File: config.mk
export PLATFORM = asap7
export DESIGN_NAME = button_decoder
export DESIGN_NICKNAME = d
export VERILOG_FILES = /design/src/rtl/button_decoder.sv
export SDC_FILE = /design/constraint.sdc
export NUM_CORES = 1
export LEC_CHECK = 0
export ABC_CLOCK_PERIOD_IN_PS = 680
export BUFFER_PORTS_ARGS = -buffer_cell BUFx2_ASAP7_75t_R
export CAP_MARGIN = 20
export CORE_ASPECT_RATIO = 0.6
export CORE_MARGIN = 1
export CORE_UTILIZATION = 45
export CORNER = WC
export CTS_CLUSTER_DIAMETER = 40
export CTS_CLUSTER_SIZE = 8
export DETAILED_ROUTE_END_ITERATION = 6
export PLACE_DENSITY_LB_ADDON = 0.3
export SETUP_SLACK_MARGIN = 50.0
export SLEW_MARGIN = 20
export SYNTH_ARGS = -nofsm -noshare
export SYNTH_HDL_FRONTEND = slang
export SYNTH_SLANG_ARGS = --single-unit
File: constraint.sdc
# times in ps, capacitances in fF
create_clock -name clk -period 680 [get_ports clk]
set_input_delay 204 -clock clk [delete_from_list [all_inputs] [get_ports clk]]
set_output_delay 204 -clock clk [all_outputs]
set_load 1 [all_outputs]
File: src/rtl/button_decoder.sv
// Push-button front end: synchronizes and debounces an active-low button, then
// classifies each press as short or long and keeps a start/stop run level.
module button_decoder #(
  parameter int unsigned DEBOUNCE_CYCLES = 270000,
  parameter int unsigned LONG_CYCLES     = 27000000
) (
  input  logic clk,
  input  logic rst_n,
  input  logic button_0,
  output logic pressed,
  output logic press_pulse,
  output logic short_pulse,
  output logic long_pulse,
  output logic run
);

  localparam int unsigned CNT_W = 32;
  localparam logic [CNT_W-1:0] DEB_LAST  = CNT_W'(DEBOUNCE_CYCLES - 1);
  localparam logic [CNT_W-1:0] LONG_LAST = CNT_W'(LONG_CYCLES - 1);

  typedef enum logic [1:0] {
    IDLE      = 2'd0,
    HELD      = 2'd1,
    LONG_HELD = 2'd2
  } state_e;

  logic [1:0]       sync_q;
  logic [CNT_W-1:0] deb_cnt_q, deb_cnt_d;
  logic             pressed_q, pressed_d;
  logic             toggle_c, rise_c, fall_c, level_c;

  state_e           state_q, state_d;
  logic [CNT_W-1:0] hold_q, hold_d;
  logic             press_q, press_d;
  logic             short_q, short_d;
  logic             long_q, long_d;
  logic             run_q, run_d;

  // Two-flop synchronizer; resets to the released level.
  always_ff @(posedge clk or negedge rst_n) begin
    if (!rst_n) begin
      sync_q <= 2'b11;
    end else begin
      sync_q <= {sync_q[0], button_0};
    end
  end

  assign level_c = ~sync_q[1];

  // Debounce: count consecutive samples that disagree with the accepted level.
  always_comb begin
    deb_cnt_d = deb_cnt_q;
    pressed_d = pressed_q;
    toggle_c  = 1'b0;
    if (level_c == pressed_q) begin
      deb_cnt_d = '0;
    end else if (deb_cnt_q == DEB_LAST) begin
      toggle_c  = 1'b1;
      pressed_d = ~pressed_q;
      deb_cnt_d = '0;
    end else begin
      deb_cnt_d = deb_cnt_q + CNT_W'(1);
    end
  end

  assign rise_c = toggle_c & ~pressed_q;
  assign fall_c = toggle_c &  pressed_q;

  always_ff @(posedge clk or negedge rst_n) begin
    if (!rst_n) begin
      deb_cnt_q <= '0;
      pressed_q <= 1'b0;
    end else begin
      deb_cnt_q <= deb_cnt_d;
      pressed_q <= pressed_d;
    end
  end

  // Press classifier; a release on the long-threshold edge wins over long.
  always_comb begin
    state_d = state_q;
    hold_d  = hold_q;
    press_d = 1'b0;
    short_d = 1'b0;
    long_d  = 1'b0;
    run_d   = run_q;
    unique case (state_q)
      IDLE: begin
        hold_d = '0;
        if (rise_c) begin
          state_d = HELD;
          press_d = 1'b1;
        end
      end
      HELD: begin
        hold_d = hold_q + CNT_W'(1);
        if (fall_c) begin
          state_d = IDLE;
          short_d = 1'b1;
          run_d   = ~run_q;
        end else if (hold_q == LONG_LAST) begin
          state_d = LONG_HELD;
          long_d  = 1'b1;
          run_d   = 1'b0;
        end
      end
      LONG_HELD: begin
        if (fall_c) begin
          state_d = IDLE;
        end
      end
      default: begin
        state_d = IDLE;
      end
    endcase
  end

  always_ff @(posedge clk or negedge rst_n) begin
    if (!rst_n) begin
      state_q <= IDLE;
      hold_q  <= '0;
      press_q <= 1'b0;
      short_q <= 1'b0;
      long_q  <= 1'b0;
      run_q   <= 1'b0;
    end else begin
      state_q <= state_d;
      hold_q  <= hold_d;
      press_q <= press_d;
      short_q <= short_d;
      long_q  <= long_d;
      run_q   <= run_d;
    end
  end

  assign pressed     = pressed_q;
  assign press_pulse = press_q;
  assign short_pulse = short_q;
  assign long_pulse  = long_q;
  assign run         = run_q;

endmodule

Word level (Yosys, flattened, before mapping)
Cells that the tools add are included.
W data, S select, Z words.
{"block": "totals", "word_cells": 50, "regBits": 73}
{"block": "classes", "n_addsub": 2, "n_reduce_logical": 6, "mux": 19, "eq_ne": 8, "bitwise_logic": 6}
{"operator": "$add A32 B1 Y32 const B", "n": 2}
{"operator": "$mux W32", "n": 2}
{"operator": "$pmux W32 S2", "n": 1}
{"operator": "$eq A32 B19 Y1 const B", "n": 1}
{"operator": "$eq A32 B25 Y1 const B", "n": 1}
{"operator": "$mux W1", "n": 11}
{"operator": "$mux W2", "n": 4}
{"operator": "$pmux W2 S3", "n": 1}
{"operator": "$ne A2 B2 Y1 const B", "n": 2}
{"operator": "$not A1 Y1", "n": 4}
{"operator": "$reduce_and A2 Y1", "n": 2}
{"operator": "$reduce_bool A2 Y1", "n": 2}
{"operator": "$ne A3 B3 Y1 const B", "n": 1}
{"operator": "$reduce_and A3 Y1", "n": 1}
{"operator": "$and A1 B1 Y1", "n": 2}
{"operator": "$eq A2 B1 Y1 const B", "n": 1}
{"operator": "$eq A2 B2 Y1 const B", "n": 1}
{"operator": "$logic_not A2 Y1", "n": 1}
{"operator": "$eq A1 B1 Y1", "n": 1}

Depth between registers and ports, before layout
Gate-level depths: netlist of run 1.
{"block": "depth", "word_depth": 6, "ltp_mapped": 8}

Worst setup path after synthesis of run 1
Ideal clock, no wire load.
{"block": "synth_timing", "path_type": "flip-flop to flip-flop", "startpoint": "reg deb_cnt_q[0]", "endpoint": "reg deb_cnt_q[15]", "t_required_ps": 646.6, "n_path_buf": 0, "stages_incl_launch_ff": 7, "setup_slack_ps": 89.9, "t_arrival_ps": 556.7, "period_less_slack_ps": 590.1, "setup_ps": 33.4, "path_cell_list": "DFFASRHQNx1 -> OR5x2 -> OR5x2 -> OR4x2 -> OR4x1 -> XOR2x2 -> AND2x4"}
{"block": "synth_via", "elab_chain_cells": 3}
{"element": "start: declaration", "line": "28", "text": "logic [CNT_W-1:0] deb_cnt_q, deb_cnt_d;"}
{"element": "start signal: assignment", "line": "74", "text": "deb_cnt_q <= deb_cnt_d;"}
{"element": "$add A32 B1 Y32 / $eq A32 B19 Y1 (equally long branches)", "line": "62, 57"}
{"element": "$mux W32 (*)", "line": "57", "text": "end else if (deb_cnt_q == DEB_LAST) begin"}
{"element": "$mux W32 (*)", "line": "55", "text": "if (level_c == pressed_q) begin"}
{"element": "named net deb_cnt_d[15]", "line": "28"}
The timed path passes the listed nets; every way through them passes the cells marked *.
A chain may end at the register's enable or synchronous reset.

Worst setup path in the final report of run 1
{"block": "layout_timing", "startpoint": "reg hold_q[11]", "endpoint": "reg hold_q[29]"}
{"block": "layout_via", "elab_chain_cells": 2}
{"element": "start: declaration", "line": "33", "text": "logic [CNT_W-1:0] hold_q, hold_d;"}
{"element": "start signal: assignment", "line": "128", "text": "hold_q <= hold_d;"}
{"element": "$add A32 B1 Y32", "line": "96", "text": "hold_d = hold_q + CNT_W'(1);"}
{"element": "$pmux W32 S2", "line": "87", "text": "unique case (state_q)"}
No other way between the ends.

==> results.sh, run 1 <==
export IMPL_run_status="finished clean"
export IMPL_hold_violations=0
export IMPL_synth_comb_area_leader="simple AND/OR/NAND/NOR gates"
export IMPL_async_flop_share_pct=100
export IMPL_final_setup_viol_count=0
export IMPL_timing_rr_start="hold_q[11]"
export IMPL_fmax_mhz=1630
export IMPL_antenna_cells=0
export IMPL_place_inst=490
export IMPL_postCtsSetupBuffers=0
export IMPL_p_seq_share_pct=41.2
export IMPL_pre_cts_slack_ps=70.7
export IMPL_yosysSeqAreaShare_pct=49.9
export IMPL_intPower_uw=94.4
export IMPL_worst_slew_pin_slew_ps=153
export IMPL_worstSetupStartpointType="flop"
export IMPL_grt_start_max_net_pins=45
export IMPL_synth_cell_types=29
export IMPL_power_density_nw_per_um2=2170
export IMPL_grt_pass1_wl_um=1510
export IMPL_final_max_slew_viol_count=0
export IMPL_synth_xor_area_share_pct=7.53
export IMPL_fin_crit_sh_pct=90.2
export IMPL_worstPathRequired_ps=745
export IMPL_cts_made_buffers=9
export IMPL_rsz0062_at_grt="no"
export IMPL_vias=3609
export IMPL_max_clock_path_buffers=2
export IMPL_synth_adder_area_share_pct=0
export IMPL_num_nets_final=442
export IMPL_hold_path_endpoint="sync_q[1]"
export IMPL_critPathLaunch="hold_q[11]"
export IMPL_instances_no_fill=506
export IMPL_synth_seq_cells=73
export IMPL_switching_share_pct=29.8
export IMPL_drt_initial_drc_count=83
export IMPL_p_total_uw=135
export IMPL_syn_inst=357
export IMPL_layout_common_cells="73 x DFFASRHQNx1, 73 x TIEHIx1, 37 x AND3x1, 34 x OR3x1, 31 x AND2x2"
export IMPL_timing_hold_ws_ps=69.5
export IMPL_worstHoldStart="sync_q[0]"
export IMPL_ios=8
export IMPL_worstPathArrival_ps=678
export IMPL_grt_pass1_vias=3154
export IMPL_initial_utilization_pct=46.4
export IMPL_finalInstanceArea_um2=62.3
export IMPL_rr_worst_depth=6
export IMPL_syn2layout_area_growth_pct=12.4
export IMPL_insertion_delay_ps=93
export IMPL_synth_flop_cell="DFFASRHQNx1"
export IMPL_cts_sinks=73
export IMPL_wl_per_cell_um=1.81
export IMPL_place_area_um2=60.3
export IMPL_drive_gt1_share_pct=25.9
export IMPL_fin_ws_ps=67.0
export IMPL_fin_skew_ps=6.81
export IMPL_final_setup_tns_ps=0
export IMPL_fp_dieArea_um2=173
export IMPL_path_clk_slew_ps=36
export IMPL_route_detailed_drc=0
export IMPL_root_buffer="BUFx4"
export IMPL_clockPowerShare_pct=53.8
export IMPL_synth_simple_gate_area_share_pct=32.9
export IMPL_yosys_warnings=1
export IMPL_synth_compound_gate_area_share_pct=6.79
export IMPL_cp_max_fo=9
export IMPL_place_congestion=0.566
export IMPL_peakVddDrop_mv=1.04
export IMPL_grtUsageTotal_pct=6.79
export IMPL_portBuffers=7
export IMPL_antenna_left=0
export IMPL_ctsHoldBuffers=0
export IMPL_hpwl_um=637
export IMPL_fin_crit_ps=613
export IMPL_p_switching_uw=40.2
export IMPL_syn_area_um2=55.4
export IMPL_path_class="reg -> reg"
export IMPL_drt_total_wl_um=914
export IMPL_grt_overflow_total=0
export IMPL_power_leakage_nw=642
export IMPL_core_um2=119
export IMPL_min_path_cells=1
export IMPL_r2r_end="hold_q[29]"
export IMPL_r2r_slack_ps=67
export IMPL_dr_pass1_iters=3
export IMPL_rows=31
export IMPL_syn_avg_cell_area_um2=0.155
export IMPL_slew_limit_headroom_pct=52.1
export IMPL_chipHeight_um=10.6
export IMPL_worst_setup_path_end_kind="flop"
export IMPL_min_path_type="reg -> reg"
export IMPL_final_util_pct=52.2
export IMPL_cts_tree="done"
export IMPL_p_comb_share_pct=5.0
export IMPL_htreeDepth=3
export IMPL_cts_resized_gates=0
export IMPL_fillers=579
export IMPL_die_w_um=16.3
export IMPL_viasPerCell=7.13
export IMPL_maxCapViolCount=0
==> cell type report <==
| class | count | area, µm² | share of cell area [%] |
|---|---|---|---|
| Clock buffer | 13 | 1.71 | 2.74 |
| Tap cell | 62 | 1.81 | 2.90 |
| Multi-Input combinational cell | 255 | 26.1 | 42.0 |
| Timing Repair Buffer | 10 | 0.787 | 1.26 |
| Tie cell | 73 | 3.19 | 5.13 |
| Clock inverter | 3 | 0.219 | 0.351 |
| Inverter | 17 | 0.744 | 1.19 |
| Sequential cell | 73 | 27.7 | 44.4 |
==> Yosys cell counts, types with 3 or more instances <==
cell type,number,area [µm²]
DFFASRHQNx1,73,27.7
AND3x1,37,3.24
OR3x1,34,2.97
AND2x2,31,2.71
NAND2x1,24,2.10
XOR2x2,21,3.37
INVx1,17,0.744
OAI21x1,16,1.87
OR4x1,16,1.63
BUFx2,11,0.802
AND4x1,10,1.02
NOR2x1,10,0.875
OA21x2,9,0.919
OR2x2,9,0.787
OR5x1,6,0.700
OR4x2,5,0.583
XNOR2x2,5,0.802
AND5x1,4,0.467
AO21x1,4,0.350
OR2x4,3,0.350
==> cell families after synthesis <==
family                 Yosys count
AND/OR/NAND/NOR                195
AO/OA/AOI/OAI                   34
XOR/XNOR                        26
other                            1
flip-flops                      73
buffers and inverters           28
==> layer usage <==
layer  GRT usage [%]  up-vias  wire length [µm]
M1                 -     1344                 -
M3              11.1      209               386
M5              1.37        0                13
M4              2.71       20               100
M2              18.5     2036               415
M6                 0        0                 0
M7                 0        -                 0
==> worst max path at each step <==
stage / cells after the start / slack, ps / end
2_1_floorplan: 6 / 90 / deb_cnt_q[15]
3_3_place_gp: 6 / 80 / deb_cnt_q[15]
3_5_place_dp: 6 / 71 / deb_cnt_q[15]
4_1_cts: 6 / 70 / deb_cnt_q[15]
5_1_grt: 6 / 54 / hold_q[29]
6_report: 6 / 67 / hold_q[29]
==> flip-flops by register name (all words and copies together) (netlist names) <==
signal       flops
hold_q          32
press_pulse      1
sync_q           2
run              1
deb_cnt_q       32
pressed          1
state_q          2
long_pulse       1
short_pulse      1
==> power groups by stage <==
stage	clock network [mW]	registers [mW]	logic, mW
2_1_floorplan	0	0.0574	0.00432
3_3_place_gp	0	0.0574	0.00669
3_5_place_dp	0	0.0575	0.00670
4_1_cts	0.0737	0.0558	0.00670
5_1_grt	0.0770	0.0558	0.00730
6_report	0.0727	0.0558	0.00676
==> worst max-delay path, cell delays in order, from the launching register on <==
cell and delay [ps]:
DFFASRHQNx1 126, OR4x1 87, OR5x1 116, OR5x1 93, OR5x1 80, XOR2x2 53
AND2x2 28
(Power assumes the default switching activity.)
==> run 2: changes to the inputs <==
BUFFER_PORTS_ARGS = -buffer_cell BUFx4_ASAP7_75t_R   (was -buffer_cell BUFx2_ASAP7_75t_R)
==> run 2 against run 1 <==
  * Die area stayed put
  * Via count is 1.4% higher
  * Clock power barely moved
  * Non-clock buffer count increased by 1
  * Highest routed layer unchanged
  * Total power is 0.10% lower
  * Critical endpoint is now deb_cnt_q[15]
  * Global-route usage rose by 0.25 points
  * Core utilization is 0.17 points higher
  * Setup slack lost 2.6 ps
  * Clock-buffer cell count shrank 1
  * Register-to-register slack lost 3 ps
  * First-iteration DRC count up 53%
  * Wire length rose by 2.7%
==> results.sh, run 2 (synthesis results as in run 1) <==
export IMPL_run_status="finished clean"
export IMPL_final_setup_viol_count=0
export IMPL_num_nets_final=443
export IMPL_ctsHoldBuffers=0
export IMPL_ios=8
export IMPL_postCtsSetupBuffers=0
export IMPL_power_density_nw_per_um2=2160
export IMPL_r2r_slack_ps=64
export IMPL_viasPerCell=7.21
export IMPL_grt_pass1_wl_um=1560
export IMPL_min_path_type="reg -> reg"
export IMPL_core_um2=119
export IMPL_fin_crit_sh_pct=90.5
export IMPL_fmax_mhz=1620
export IMPL_peakVddDrop_mv=0.910
export IMPL_wl_per_cell_um=1.85
export IMPL_final_setup_tns_ps=0
export IMPL_fp_dieArea_um2=173
export IMPL_hold_violations=0
export IMPL_intPower_uw=91.0
export IMPL_instances_no_fill=507
export IMPL_drt_total_wl_um=939
export IMPL_root_buffer="BUFx4"
export IMPL_path_clk_slew_ps=39
export IMPL_portBuffers=7
export IMPL_cts_sinks=73
export IMPL_power_leakage_nw=652
export IMPL_drive_gt1_share_pct=26.1
export IMPL_worstPathRequired_ps=746
export IMPL_syn2layout_area_growth_pct=12.8
export IMPL_worstHoldStart="sync_q[0]"
export IMPL_htreeDepth=3
export IMPL_timing_rr_start="deb_cnt_q[0]"
export IMPL_worst_setup_path_end_kind="flop"
export IMPL_route_detailed_drc=0
export IMPL_rr_worst_depth=6
export IMPL_r2r_end="deb_cnt_q[15]"
export IMPL_worstPathArrival_ps=681
export IMPL_rsz0062_at_grt="no"
export IMPL_cts_resized_gates=0
export IMPL_antenna_left=0
export IMPL_reg_top3="deb_cnt_q x32, hold_q x32"
export IMPL_p_total_uw=135
export IMPL_antenna_cells=0
export IMPL_fin_skew_ps=7.64
export IMPL_cts_tree="done"
export IMPL_worst_slew_pin_slew_ps=224
export IMPL_path_class="reg -> reg"
export IMPL_min_path_cells=1
export IMPL_grt_start_max_net_pins=59
export IMPL_cp_max_fo=7
export IMPL_place_inst=490
export IMPL_switching_share_pct=32.1
export IMPL_die_w_um=16.3
export IMPL_p_comb_share_pct=5.1
export IMPL_worstSetupStartpointType="flop"
export IMPL_dr_pass1_iters=4
export IMPL_insertion_delay_ps=94
export IMPL_vias=3658
export IMPL_layout_common_cells="73 x DFFASRHQNx1, 73 x TIEHIx1, 37 x AND3x1, 34 x OR3x1, 31 x AND2x2"
export IMPL_drt_initial_drc_count=127
export IMPL_maxCapViolCount=0
export IMPL_hold_path_endpoint="sync_q[1]"
export IMPL_grt_overflow_total=0
export IMPL_cts_made_buffers=9
export IMPL_p_switching_uw=43.4
export IMPL_rows=31
export IMPL_grt_pass1_vias=3200
export IMPL_fin_crit_ps=616
export IMPL_initial_utilization_pct=46.4
export IMPL_clockPowerShare_pct=53.7
export IMPL_p_seq_share_pct=41.2
export IMPL_chipHeight_um=10.6
export IMPL_slew_limit_headroom_pct=29.8
export IMPL_max_clock_path_buffers=2
export IMPL_grtUsageTotal_pct=7.04
export IMPL_hpwl_um=655
export IMPL_final_max_slew_viol_count=0
export IMPL_place_congestion=0.577
run 2: worst max-delay path by stage:
| stage | start | endpoint | slack [ps] | cells past startpoint |
|---|---|---|---|---|
| after CTS | hold_q[11] | hold_q[29] | 64 | 6 |
| after detailed placement | hold_q[11] | hold_q[29] | 73 | 6 |
| after floorplan | deb_cnt_q[0] | deb_cnt_q[15] | 90 | 6 |
| final | deb_cnt_q[0] | deb_cnt_q[15] | 64 | 6 |
| after global placement | deb_cnt_q[0] | deb_cnt_q[15] | 81 | 6 |
| after global routing | deb_cnt_q[0] | deb_cnt_q[15] | 56 | 6 |
run 2: cell type report:
type | instances | area (µm²)
clock buffers | 12 | 1.50
flip-flops and latches | 73 | 27.7
multi-input cells | 255 | 26.1
clock inverters | 4 | 0.394
well taps | 62 | 1.81
tie cells | 73 | 3.19
repair buffers | 11 | 1.02
fillers | 613 | 56.8
inverters | 17 | 0.744
run 2: power groups by stage:
stage	clock network, mW	registers (mW)	logic, mW
after detailed placement	0	0.0574	0.00677
final	0.0725	0.0557	0.00686
after global placement	0	0.0574	0.00673
after global routing	0.0765	0.0557	0.00740
after CTS	0.0736	0.0557	0.00679
after floorplan	0	0.0574	0.00432
run 2: critical path, cell delays in order (launching register included):
cell and delay, ps:
DFFASRHQNx1 126, OR5x2 109, OR5x2 110, OR4x2 83, OR4x1 76, XOR2x2 59
AND2x4 26
run 2: per-layer routing:
| layer | wire length [µm] | global-route usage (%) | vias up |
|---|---|---|---|
| M4 | 90 | 2.46 | 11 |
| M3 | 403 | 12.0 | 219 |
| M5 | 12 | 1.59 | 0 |
| M1 | - | - | 1346 |
| M7 | 0 | 0 | - |
| M6 | 0 | 0 | 0 |
| M2 | 432 | 18.7 | 2082 |
run 2: per-stage QoR:
step	setup WS [ps]	area (µm²)	hold slack, ps	util (%)
floorplan	89.9	58.6	67.2	-
global placement	80.9	60.5	69.0	50.7
detailed placement	73.2	60.5	70.4	50.7
CTS	64.4	62.4	70.1	52.3
global route	56.0	62.5	72.0	52.4
finish	64.4	62.5	68.9	52.4
==> run 3: changes to the inputs <==
PLACE_DENSITY_LB_ADDON = default   (was 0.3)
==> run 3 against run 2 <==
  * Design area down 0.23%
  * Critical path depth unchanged
  * Cell count up 0.20%
  * Wire length up 3.5%
  * Combinational power up 3.2%
  * Clock skew down 1.1 ps
  * Flip-flop and latch count unchanged
  * First-iteration DRC count up 7.1%
  * Clock power down 9.5%
  * Core utilization down 0.12 points
  * Total power down 5.1%
  * Sequential share of layout area up 0.10 points
  * Largest cell class unchanged
  * Highest routed layer unchanged
==> results.sh, run 3 (synthesis results as in run 1) <==
export IMPL_route_detailed_drc=0
export IMPL_ios=8
export IMPL_viasPerCell=7.19
export IMPL_worstPathRequired_ps=748
export IMPL_final_max_slew_viol_count=0
export IMPL_run_status="finished clean"
export IMPL_htreeDepth=3
export IMPL_path_clk_slew_ps=35
export IMPL_ctsHoldBuffers=0
export IMPL_worstPathArrival_ps=679
export IMPL_grt_start_max_net_pins=55
export IMPL_power_density_nw_per_um2=2060
export IMPL_initial_utilization_pct=46.4
export IMPL_cts_made_buffers=9
export IMPL_grt_pass1_vias=3268
export IMPL_hold_violations=0
export IMPL_top_layer="M5"
export IMPL_place_congestion=0.557
export IMPL_reg_top3="deb_cnt_q x32, hold_q x32"
export IMPL_path_class="reg -> reg"
export IMPL_grt_overflow_total=0
export IMPL_core_um2=119
export IMPL_worst_slew_pin_slew_ps=212
export IMPL_vias=3655
export IMPL_fmax_mhz=1640
export IMPL_instances_no_fill=508
export IMPL_grtUsageTotal_pct=7.26
export IMPL_slew_limit_headroom_pct=33.9
export IMPL_portBuffers=7
export IMPL_timing_hold_ws_ps=67.2
export IMPL_drt_initial_drc_count=136
export IMPL_antenna_cells=0
export IMPL_worstSetupStartpointType="flop"
export IMPL_insertion_delay_ps=92
export IMPL_dr_pass1_iters=4
export IMPL_wl_m3_um=410
export IMPL_rr_worst_depth=6
export IMPL_layout_common_cells="73 x DFFASRHQNx1, 73 x TIEHIx1, 37 x AND3x1, 34 x OR3x1, 31 x AND2x2"
export IMPL_min_path_type="reg -> reg"
export IMPL_final_setup_tns_ps=0
export IMPL_fillers=643
export IMPL_final_setup_viol_count=0
export IMPL_final_util_pct=52.2
export IMPL_cp_max_fo=7
export IMPL_place_inst=492
export IMPL_rows=31
export IMPL_clockPowerShare_pct=51.1
export IMPL_root_buffer="BUFx4"
export IMPL_grt_pass1_wl_um=1610
export IMPL_num_nets_final=444
export IMPL_min_path_cells=1
export IMPL_seqCellArea_um2=27.7
export IMPL_fin_skew_ps=6.56
export IMPL_fin_crit_sh_pct=89.8
export IMPL_cts_sinks=73
export IMPL_multi_input_comb_area_um2=26.1
export IMPL_cts_resized_gates=0
export IMPL_rsz0062_at_grt="no"
export IMPL_routed_wl_m4_um=69
export IMPL_p_total_uw=128
export IMPL_drive_gt1_share_pct=26.2
export IMPL_antenna_left=0
export IMPL_switching_share_pct=32.0
export IMPL_chipHeight_um=10.6
export IMPL_fp_dieArea_um2=173
export IMPL_wl_m2_um=479
export IMPL_cts_tree="done"
export IMPL_hpwl_um=678
export IMPL_die_w_um=16.3
export IMPL_p_seq_share_pct=43.4
export IMPL_intPower_uw=86.6
export IMPL_maxCapViolCount=0
export IMPL_p_comb_share_pct=5.5
export IMPL_fin_crit_ps=611
export IMPL_postCtsSetupBuffers=0
export IMPL_wl_per_cell_um=1.91
export IMPL_peakVddDrop_mv=0.924
export IMPL_power_leakage_nw=648
export IMPL_max_clock_path_buffers=2
export IMPL_worst_setup_path_end_kind="flop"
export IMPL_drt_total_wl_um=972
export IMPL_p_switching_uw=41.1
export IMPL_syn2layout_area_growth_pct=12.5
==> run 3: changes by cell type in the layout (fill, tap and decap cells not counted) <==
cell    change
BUFx10      -1
BUFx2       +2
INVx3       +2
INVx4       +1
INVx5       -2
INVx6       -1
==> run 3: metrics by stage <==
step / worst slack, ps / area (µm²)
floorplan: 89.9 / 58.6
detailed placement: 75.1 / 60.7
finish: 69.4 / 62.3
global placement: 80.8 / 60.7
CTS: 73.0 / 62.3
global route: 56.9 / 62.3
==> run 3: final timing paths <==
kind	start	to	slack, ps
worst max-delay path	deb_cnt_q[1]	deb_cnt_q[15]	69
worst max register to register	deb_cnt_q[1]	deb_cnt_q[15]	69
min in group asynchronous	rst_n	hold_q[15]	144
worst min register to register	sync_q[0]	sync_q[1]	67
max in group asynchronous	rst_n	deb_cnt_q[8]	393
worst min-delay path	sync_q[0]	sync_q[1]	67
==> run 3: layout make-up <==
| class | instances | share of cell area, % |
|---|---|---|
| timing repair buffer | 12 | 1.75 |
| sequential | 73 | 44.4 |
| clock buffer | 12 | 2.20 |
| clock inverter | 4 | 0.491 |
| multi-input combinational | 255 | 41.9 |
| inverter | 17 | 1.19 |
| tie | 73 | 5.12 |
| tap | 62 | 2.90 |
==> run 3: metal layers <==
layer,vias to the layer above,global-route usage [%]
M3,161,11.9
M6,0,0
M2,2133,20.0
M1,1348,-
M5,0,1.51
M7,-,0
M4,13,2.44
==> run 3: power by group through the flow <==
stage / Clock (mW) / Combinational, mW / Sequential (mW)
after CTS: 0.0670 / 0.00701 / 0.0556
after floorplan: 0 / 0.00432 / 0.0574
final: 0.0656 / 0.00708 / 0.0556
after global routing: 0.0704 / 0.00767 / 0.0555
after global placement: 0 / 0.00701 / 0.0573
after detailed placement: 0 / 0.00699 / 0.0573
==> run 3: worst max-delay path: stages, from the launching register on <==
cell	delay [ps]
DFFASRHQNx1	122
OR5x2	110
OR5x2	110
OR4x2	83
OR4x1	76
XOR2x2	59
AND2x4	26
